File: config.mk
export PLATFORM = ihp-sg13g2
export DESIGN_NAME = mux_rr_scheduler
export DESIGN_NICKNAME = d
export VERILOG_FILES = /design/src/rtl/mux_rr_scheduler.sv
export SDC_FILE = /design/constraint.sdc
export NUM_CORES = 1
export LEC_CHECK = 0
export BUFFER_PORTS_ARGS = -buffer_cell sg13g2_buf_2
export CAP_MARGIN = 40
export CORE_MARGIN = 18
export CORE_UTILIZATION = 50
export CTS_CLUSTER_SIZE = 7
export DETAILED_ROUTE_END_ITERATION = 7
export HOLD_SLACK_MARGIN = 0.02
export PLACE_DENSITY_LB_ADDON = 0.15
export RECOVER_POWER = 50
export SLEW_MARGIN = 20
export SYNTH_ARGS = -nofsm -noshare
export SYNTH_HDL_FRONTEND = slang
export SYNTH_SLANG_ARGS = --single-unit
File: constraint.sdc
create_clock -name clk -period 4.46 [get_ports clk]
set_input_delay 1.338 -clock clk [delete_from_list [all_inputs] [get_ports clk]]
set_output_delay 1.338 -clock clk [all_outputs]
set_load 0.02 [all_outputs]
File: src/rtl/mux_rr_scheduler.sv
// Round-robin owner of the shared 8:1 bit-select mux: grants one requester at a
// time, drives the select, and streams I[S] out as a bounded burst of beats.
module mux_rr_scheduler #(
  parameter int BURST_LEN = 4,
  parameter int CNT_W     = 4
) (
  input  logic       clk,
  input  logic       rst_n,
  input  logic       en,
  input  logic [7:0] req,
  input  logic [7:0] I,
  output logic [2:0] S,
  output logic [7:0] gnt,
  output logic       F,
  output logic       f_valid,
  output logic       busy
);

  typedef enum logic {IDLE, GRANT} state_e;

  localparam logic [CNT_W-1:0] LAST_BEAT = CNT_W'(BURST_LEN - 1);

  state_e           state_q;
  logic [2:0]       ptr_q;
  logic [CNT_W-1:0] beat_q;
  logic [2:0]       s_q;
  logic [7:0]       gnt_q;
  logic             f_q;
  logic             f_valid_q;
  logic             busy_q;

  logic [2:0]       winner_d;
  logic             found_d;

  // First requester at or after ptr, scanning upward with 3-bit wrap.
  always_comb begin
    winner_d = ptr_q;
    found_d  = 1'b0;
    for (int k = 0; k < 8; k++) begin
      if (!found_d && req[ptr_q + 3'(k)]) begin
        winner_d = ptr_q + 3'(k);
        found_d  = 1'b1;
      end
    end
  end

  always_ff @(posedge clk or negedge rst_n) begin
    if (!rst_n) begin
      state_q   <= IDLE;
      ptr_q     <= 3'd0;
      beat_q    <= '0;
      s_q       <= 3'd0;
      gnt_q     <= 8'd0;
      f_q       <= 1'b0;
      f_valid_q <= 1'b0;
      busy_q    <= 1'b0;
    end else begin
      case (state_q)
        IDLE: begin
          f_valid_q <= 1'b0;
          if (en && found_d) begin
            s_q     <= winner_d;
            gnt_q   <= 8'd1 << winner_d;
            busy_q  <= 1'b1;
            beat_q  <= '0;
            state_q <= GRANT;
          end
        end
        GRANT: begin
          if (req[s_q]) begin
            f_q       <= I[s_q];
            f_valid_q <= 1'b1;
            beat_q    <= beat_q + 1'b1;
            if (beat_q == LAST_BEAT) begin
              gnt_q   <= 8'd0;
              busy_q  <= 1'b0;
              ptr_q   <= s_q + 3'd1;
              state_q <= IDLE;
            end
          end else begin
            // Owner dropped its request: release without taking a beat.
            f_valid_q <= 1'b0;
            gnt_q     <= 8'd0;
            busy_q    <= 1'b0;
            ptr_q     <= s_q + 3'd1;
            state_q   <= IDLE;
          end
        end
        default: state_q <= IDLE;
      endcase
    end
  end

  assign S       = s_q;
  assign gnt     = gnt_q;
  assign F       = f_q;
  assign f_valid = f_valid_q;
  assign busy    = busy_q;

endmodule

### After elaboration in Yosys (flattened, before gate mapping)

Cells that the tools add are included.

| cells by class | value |
|---|---|
| $add $sub $neg | 9 |
| multiply operators | 0 |
| divide/modulo/power cells | 0 |
| $lt $le $gt $ge | 9 |
| equal/unequal tests | 5 |
| shift operators | 1 |
| muxes and demuxes | 54 |
| bitwise operators | 1 |
| reduce and logical (&&, ||, !) cells | 20 |

Operators by type and width:

| operator | count |
|---|---|
| 3-bit by 4-bit < comparator with 1-bit output (second input constant) | 9 |
| 1-bit binary-select mux with 3-bit select | 10 |
| 3-bit 2-to-1 mux | 9 |
| 1-bit 2-to-1 mux | 25 |
| 8-bit 2-to-1 mux | 3 |
| 8-bit one-hot mux with 2 select lines | 1 |
| 3-bit adder (second input constant) | 4 |
| 2-bit AND reduction | 5 |
| 1-bit logical AND | 8 |
| 4-bit 2-to-1 mux | 2 |
| 4-bit one-hot mux with 2 select lines | 1 |
| 1-bit by 3-bit left shift with 8-bit output (first input constant) | 1 |
| 1-bit logical NOT | 7 |
| 3-bit by 1-bit adder with 3-bit output (second input constant) | 2 |
| 3-bit by 2-bit adder with 3-bit output (second input constant) | 2 |
| 1-bit one-hot mux with 2 select lines | 3 |
| 4-bit by 1-bit adder with 4-bit output (second input constant) | 1 |
| 4-bit by 2-bit equality test with 1-bit output (second input constant) | 1 |
| 2-bit by 1-bit inequality test with 1-bit output (second input constant) | 2 |
| 3-bit by 2-bit inequality test with 1-bit output (second input constant) | 1 |
| 2-bit inequality test (second input constant) | 1 |
| 1-bit inverter | 1 |

| storage, ports and cells | value |
|---|---|
| register bits | 22 |
| latch bits | 0 |
| bits in writable memories | 0 |
| ROM bits | 0 |
| input port bits | 19 |
| output and inout bits | 14 |
| word-level logic and storage cells | 107 |
| memories | 0 |

### Depth between registers and ports, before layout

Gate-level depths: netlist of run 1.

| logic depth | value |
|---|---|
| word-level depth | 27 |
| gate-level depth with buffers | 11 |
| gate-level depth less buffers | 8 |

### Worst setup path after synthesis of run 1

No wires, ideal clock.

| path | value |
|---|---|
| path type | input-to-reg |
| start | input port req[7] |
| end | register gnt_q[0] (netlist: gnt[0]) |
| setup time | 128 ps |
| arrival | 2475 ps |
| required time | 4332 ps |
| setup slack | 1857 ps |
| cell stages on the path | 9 |
| path buffers | 1 |
| cells stage by stage | buf_2 -> mux4_1 -> nand2_2 -> nand3_1 -> or4_1 -> and3_1 -> a221oi_1 -> nand2_1 -> o21ai_1 |

| between the ends | value |
|---|---|
| longest elaborated chain between the ends | 27 |
| elaborated cells on any way between the ends | 55 |
| those cells by class | eq/ne (2); shift (1); mux (36); reduce/logical (16) |

Ends and longest elaborated chain:

| what | RTL line | text |
|---|---|---|
| start, declared | 10 | `input logic [7:0] req,` |
| 1-bit binary-select mux with 3-bit select | 40 | `if (!found_d && req[ptr_q + 3'(k)]) begin` |
| 1-bit 2-to-1 mux (implied by the code) | 40 |  |
| 1-bit 2-to-1 mux | 40 |  |
| 1-bit logical NOT | 40 |  |
| 1-bit logical AND | 40 |  |
| 1-bit 2-to-1 mux | 40 |  |
| 1-bit logical NOT | 40 |  |
| 1-bit logical AND | 40 |  |
| (+11 left out) | -- |  |
| 1-bit logical AND | 40 |  |
| 1-bit 2-to-1 mux | 40 |  |
| 1-bit logical NOT | 40 |  |
| 1-bit logical AND | 40 |  |
| 3-bit 2-to-1 mux / 1-bit 2-to-1 mux (equally long branches) | 40 |  |
| 1-bit by 3-bit left shift with 8-bit output / 1-bit logical AND (equally long branches) | 63, 61 |  |
| 8-bit 2-to-1 mux / 2-bit inequality test (equally long branches) | -- |  |
| 8-bit one-hot mux with 2 select lines / 2-bit AND reduction (equally long branches) | -- |  |
| end signal, assigned | 63 | `gnt_q <= 8'd1 << winner_d;` |
| end, declared | 27 | `logic [7:0] gnt_q;` |

Several ways; a longest one is shown, not always the timed one. The select of a mux whose other input is x is not followed.
A chain may end at the register's enable or synchronous reset.

### Final worst setup path of run 1

| path | value |
|---|---|
| start | input port req[3] |
| end | register gnt_q[7] (netlist: gnt[7]) |

The elaborated chain is that of the path after synthesis.

==> qor.csv, run 1 <==
stage,metric,value,unit
global_route,grt_pass1_wl,11.94,mm
clock_network,clockRootBuffer,buf_4,
timing,maxSlewHeadroom,0.8561,
routing,wl_per_cell,25.24,um
clock_network,numCtsBuffers,5,
routing,drt_iter0_markers,154,
global_route,grt_overflow,0,
setup_path,end_kind,register,
yosys,ys.flop_type,dfrbpq_1,
power,leakagePower,242.3,nW
placed_design,place_congestion,0.4754,
timing,max_freq,367.2,MHz
setup_path,required,4.53,ns
final_layout,syn2layout_area_growth,5.145,%
global_route,grt_pass1_vias,1918,
yosys,synth.distinct_cells,35,
yosys,postSynthCellCount,248,
yosys,yosys_warnings,1,
setup_path,reg2reg_from,ptr_q[1]$_DFFE_PN0P_,
final_layout,diodes,0,
final_layout,drive_above_1_share,0.1384,
clock_network,ctsResizeCount,0,
setup_path,start_kind,input pin,
routing,viasPerCell,6.616,
clock_network,cts_hold_buf,0,
floorplanning,die_y,124.1,um
final_layout,layout.nets,308,
power,powerDensity,313.9,nW/um^2
setup_path,reg2reg_slack,2.27,ns
worst_hold_path,hold_end,F$_DFFE_PN0P_,
clock_network,cts_setup_buffers,0,
setup_path,reg2regPathDepth,11,
routing,firstDrtPassIters,4,
power,finalPower,1.280,mW
floorplanning,fp.dieW,124.1,um
timing,worstMarginPinSlew,0.3608,ns
final_layout,final_common_cell,buf_1,
timing,min_period_over_period,0.6106,
setup_path,regToRegEndpoint,gnt[7]$_DFFE_PN0P_,
yosys,syn_area,3879,um^2
placed_design,port_buffers,32,
power,vdd_drop_max,2.195,mV
worst_hold_path,min_from,F$_DFFE_PN0P_,
yosys,synth_area_per_cell,15.64,um^2
floorplanning,core-area,7637,um^2
floorplanning,initial_core_util,0.5080,
routing,drtAntennaViolNets,0,
yosys,synth_nets,267,
timing,skew,0.002819,ns
floorplanning,pin_count,33,
final_layout,nFillCells,442,
clock_network,clkLatencyLatePin,0.18,ns
setup_path,worstPathMaxFanout,8,
clock_network,path_clk_slew,0.04,ns
placed_design,dpl.hpwl,5.938,mm
clock_network,cts_max_level,2,
setup_path,arrival,2.80,ns
timing,setup_tns,0,ns
routing,metal3WireLength,3.233,mm
status,status,"finished, final reports clean",
timing,drv_slew,0,
floorplanning,tap_cells,0,
worst_hold_path,hp-class,reg2reg,
floorplanning,fp-row-count,23,
routing,wl_metal4,405,um
timing,holdWs,0.2808,ns
timing,rsz0062_at_grt,false,
timing,period_minus_slack,2.723,ns
worst_hold_path,min_path_cells,2,
routing,metal2_length,3.655,mm
final_layout,mostFrequentLayoutCells,"30 x buf_1, 28 x nand2_1, 24 x buf_2, 22 x dfrbpq_1, 20 x o21ai_1",
setup_path,worstSetupPathType,in2reg,
clock_network,clkSinkCount,22,
global_route,grt_max_degree,9,
floorplanning,die_area,15400,um^2
job,cap_violations,0,
clock_network,cts_tree,built,
global_route,grt_antenna_before_repair,0,
timing,finalSetupViolCount,0,
timing,drv_fanout,0,
timing,hold_violations,0,
clock_network,clk_path_buf_depth,2,
routing,route.detailed.drc,0,
final_layout,fin_util,0.5341,
yosys,ys_seq_area_frac,0.2778,
yosys,yosys_register_bits,22,
routing,vias,1912,
routing,totalWireLength,7.294,mm
global_route,track_usage,0.06624,
-- routing by layer --
layer   part of all wire  GRT usage
Metal3              0.44     0.1002
Metal4             0.056          0
Metal5                 0          0
Metal2              0.50     0.1744
-- worst max-delay path, cell delays in order --
cell	delay [ns]
buf_2	0.07
buf_1	0.12
nor2b_1	0.10
a22oi_1	0.20
and4_1	0.29
and2_1	0.16
a21oi_2	0.14
nor2_2	0.19
and2_1	0.13
a21o_1	0.06
-- where the power goes --
group          switching [mW]  internal (mW)
Sequential             0.0469          0.369
Combinational           0.410          0.370
Clock                  0.0413         0.0426
-- cell usage after synthesis, types with 6 or more instances --
cell type,n,area share
inv_1,16,0.022
mux4_1,15,0.15
mux2_1,8,0.037
nand3_1,10,0.023
o21ai_1,20,0.047
buf_2,6,0.014
a21oi_1,11,0.026
nand2_1,28,0.052
nor2b_1,11,0.026
mux2_2,7,0.036
nor2_1,16,0.030
nand4_1,6,0.017
and2_1,13,0.030
a22oi_1,6,0.017
dfrbpq_1,22,0.28
-- final cells by class --
| class | instances | area (um^2) | area share |
|---|---|---|---|
| inverter | 16 | 87.09 | 0.02135 |
| clock inverter | 2 | 10.89 | 0.002669 |
| multi-input combinational | 190 | 2395 | 0.5872 |
| timing repair buffer | 54 | 435.5 | 0.1068 |
| sequential | 22 | 1078 | 0.2642 |
| clock buffer | 5 | 72.58 | 0.01779 |
-- flip-flops by register name, indices dropped and copies added (netlist names) --
register / cells
S: 3
beat_q: 4
state_q: 1
busy: 1
f_valid: 1
ptr_q: 3
gnt: 8
F: 1
-- logic make-up after synthesis --
group / share of synthesized area
AOI/OAI and AO/OA: 0.1318
muxes: 0.2208
buffers and inverters: 0.1048
DFF: 0.2778
and+or+nand+nor: 0.2348
xor gates and xnor gates: 0.02994
-- metrics by stage --
step / instance area [um^2] / instances / setup WS, ns
after floorplan: 3879 / 248 / 1.857
after CTS: 4093 / 289 / 1.739
after global placement: 4010 / 282 / 1.535
final: 4079 / 289 / 1.737
after detailed placement: 4010 / 282 / 1.541
after global routing: 4079 / 289 / 1.595
-- worst max-delay path by stage --
stage / startpoint / to / slack (ns) / depth (start not counted)
after global placement: req[7] / gnt[7]$_DFFE_PN0P_ / 1.54 / 10
after CTS: req[3] / gnt[7]$_DFFE_PN0P_ / 1.74 / 10
after detailed placement: req[3] / gnt[7]$_DFFE_PN0P_ / 1.54 / 10
after floorplan: req[7] / gnt[0]$_DFFE_PN0P_ / 1.86 / 9
final: req[3] / gnt[7]$_DFFE_PN0P_ / 1.74 / 10
after global routing: req[3] / gnt[5]$_DFFE_PN0P_ / 1.60 / 10
(Power assumes the default switching activity.)
==> run 2: changes to the inputs <==
==> constraint.sdc (replaced) <==
create_clock -name clk -period 2.6 [get_ports clk]
set_input_delay 0.78 -clock clk [delete_from_list [all_inputs] [get_ports clk]]
set_output_delay 0.78 -clock clk [all_outputs]
set_load 0.02 [all_outputs]
==> run 2 against run 1 <==
Register-to-register slack got worse by 1.6 ns. First-iteration DRC count is 24% lower. Critical path depth stayed put. Via count decreased by 0.63%. Critical path type unchanged. Global-route usage is 0.15 points lower. Critical endpoint is now gnt[1]$_DFFE_PN0P_.
==> qor.csv, run 2 (synthesis gave the netlist of run 1 again) <==
stage,metric,value,unit
setup_path,required,2.66,ns
final_layout,drive_above_1_share,0.1190,
floorplanning,die_y,124.1,um
routing,metal3WireLength,3.130,mm
job,cap_violations,0,
final_layout,layout.nets,313,
global_route,grt_pass1_wl,11.70,mm
timing,setup_tns,0,ns
clock_network,path_clk_slew,0.04,ns
power,vdd_drop_max,3.931,mV
timing,skew,0.002562,ns
placed_design,place_area,4046,um^2
timing,period_minus_slack,2.133,ns
floorplanning,core-area,7637,um^2
routing,metal2_length,3.996,mm
clock_network,cts_setup_buffers,0,
setup_path,reg2reg_slack,0.63,ns
timing,max_freq,468.9,MHz
clock_network,cts_tree,built,
floorplanning,fp-row-count,23,
routing,vias,1900,
setup_path,start_kind,input pin,
power,powerDensity,536.8,nW/um^2
global_route,grt_pass1_vias,1902,
timing,min_period_over_period,0.8203,
worst_hold_path,min_from,gnt[3]$_DFFE_PN0P_,
routing,totalWireLength,7.198,mm
timing,worstMarginPinSlew,0.3163,ns
final_layout,mostFrequentLayoutCells,"40 x buf_1, 28 x nand2_1, 22 x dfrbpq_1, 20 x o21ai_1, 19 x buf_2",
setup_path,reg2regPathDepth,10,
routing,drt_iter0_markers,117,
setup_path,regToRegEndpoint,gnt[1]$_DFFE_PN0P_,
routing,wl_metal4,71,um
floorplanning,fp.dieW,124.1,um
routing,viasPerCell,6.463,
worst_hold_path,hp-class,reg2reg,
final_layout,largest_reg_flops,8,
worst_hold_path,min_path_cells,2,
floorplanning,initial_core_util,0.5080,
final_layout,syn2layout_area_growth,5.847,%
routing,route.detailed.drc,0,
final_layout,diodes,0,
status,status,"finished, final reports clean",
setup_path,reg2reg_from,ptr_q[1]$_DFFE_PN0P_,
timing,finalSetupViolCount,0,
floorplanning,pin_count,33,
placed_design,dpl.hpwl,5.866,mm
clock_network,cts_max_level,2,
power,finalPower,2.204,mW
timing,hold_violations,0,
timing,holdWs,0.2832,ns
clock_network,clockRootBuffer,buf_4,
clock_network,clkSinkCount,22,
setup_path,end_kind,register,
routing,firstDrtPassIters,4,
global_route,track_usage,0.06473,
floorplanning,die_area,15400,um^2
global_route,grt_max_degree,9,
worst_hold_path,hold_end,gnt[3]$_DFFE_PN0P_,
setup_path,worstSetupPathType,in2reg,
routing,drtAntennaViolNets,0,
final_layout,fin_area,4106,um^2
timing,drv_fanout,0,
floorplanning,tap_cells,0,
clock_network,clk_path_buf_depth,2,
timing,drv_slew,0,
power,leakagePower,240.8,nW
global_route,grt_overflow,0,
placed_design,port_buffers,32,
final_layout,final_common_cell,buf_1,
setup_path,arrival,2.19,ns
global_route,grt_antenna_before_repair,0,
routing,wl_per_cell,24.48,um
clock_network,ctsResizeCount,0,
timing,rsz0062_at_grt,false,
clock_network,cts_hold_buf,0,
clock_network,numCtsBuffers,5,
final_layout,fin_util,0.5377,
timing,maxSlewHeadroom,0.8739,
placed_design,place_congestion,0.4765,
clock_network,clkLatencyLatePin,0.19,ns
setup_path,worstPathMaxFanout,8,
## run 2: stage by stage
step | setup WS, ns | cells
after floorplan | 0.5548 | 248
after global placement | 0.3176 | 287
after detailed placement | 0.2778 | 287
after CTS | 0.4761 | 294
after global routing | 0.3475 | 294
final | 0.4673 | 294
## run 2: where the power goes
part	switching [mW]	total, mW	internal, mW
registers	0.0875	0.721	0.633
logic	0.701	1.34	0.637
clock network	0.0722	0.146	0.0731
total	0.861	2.20	1.34
## run 2: worst max-delay path by stage
stage	slack (ns)	from	end
final	0.47	req[7]	gnt[1]$_DFFE_PN0P_
after global routing	0.35	req[7]	gnt[1]$_DFFE_PN0P_
after CTS	0.48	req[7]	gnt[1]$_DFFE_PN0P_
after detailed placement	0.28	req[7]	gnt[1]$_DFFE_PN0P_
after global placement	0.32	req[5]	gnt[1]$_DFFE_PN0P_
after floorplan	0.55	req[7]	gnt[0]$_DFFE_PN0P_
## run 2: metal layers
layer	global-route usage	part of all wire
Metal3	0.09835	0.43
Metal2	0.1698	0.56
Metal5	0	0
Metal4	0	0.0099
## run 2: worst max-delay path, cell delays in order
cell and delay (ns):
buf_2 0.09, buf_1 0.12, mux4_1 0.30, nand2_2 0.06, nand3_1 0.11, or4_1 0.23
and3_1 0.09, a221oi_1 0.19, nand2_1 0.12, o21ai_1 0.09
## run 2: cell type report
cell class / instances / area [um^2]
fillers: 444 / 3531
inverters: 16 / 87.09
multi-input cells: 190 / 2395
repair buffers: 59 / 462.7
flip-flops and latches: 22 / 1078
clock buffers: 5 / 72.58
clock inverters: 2 / 10.89
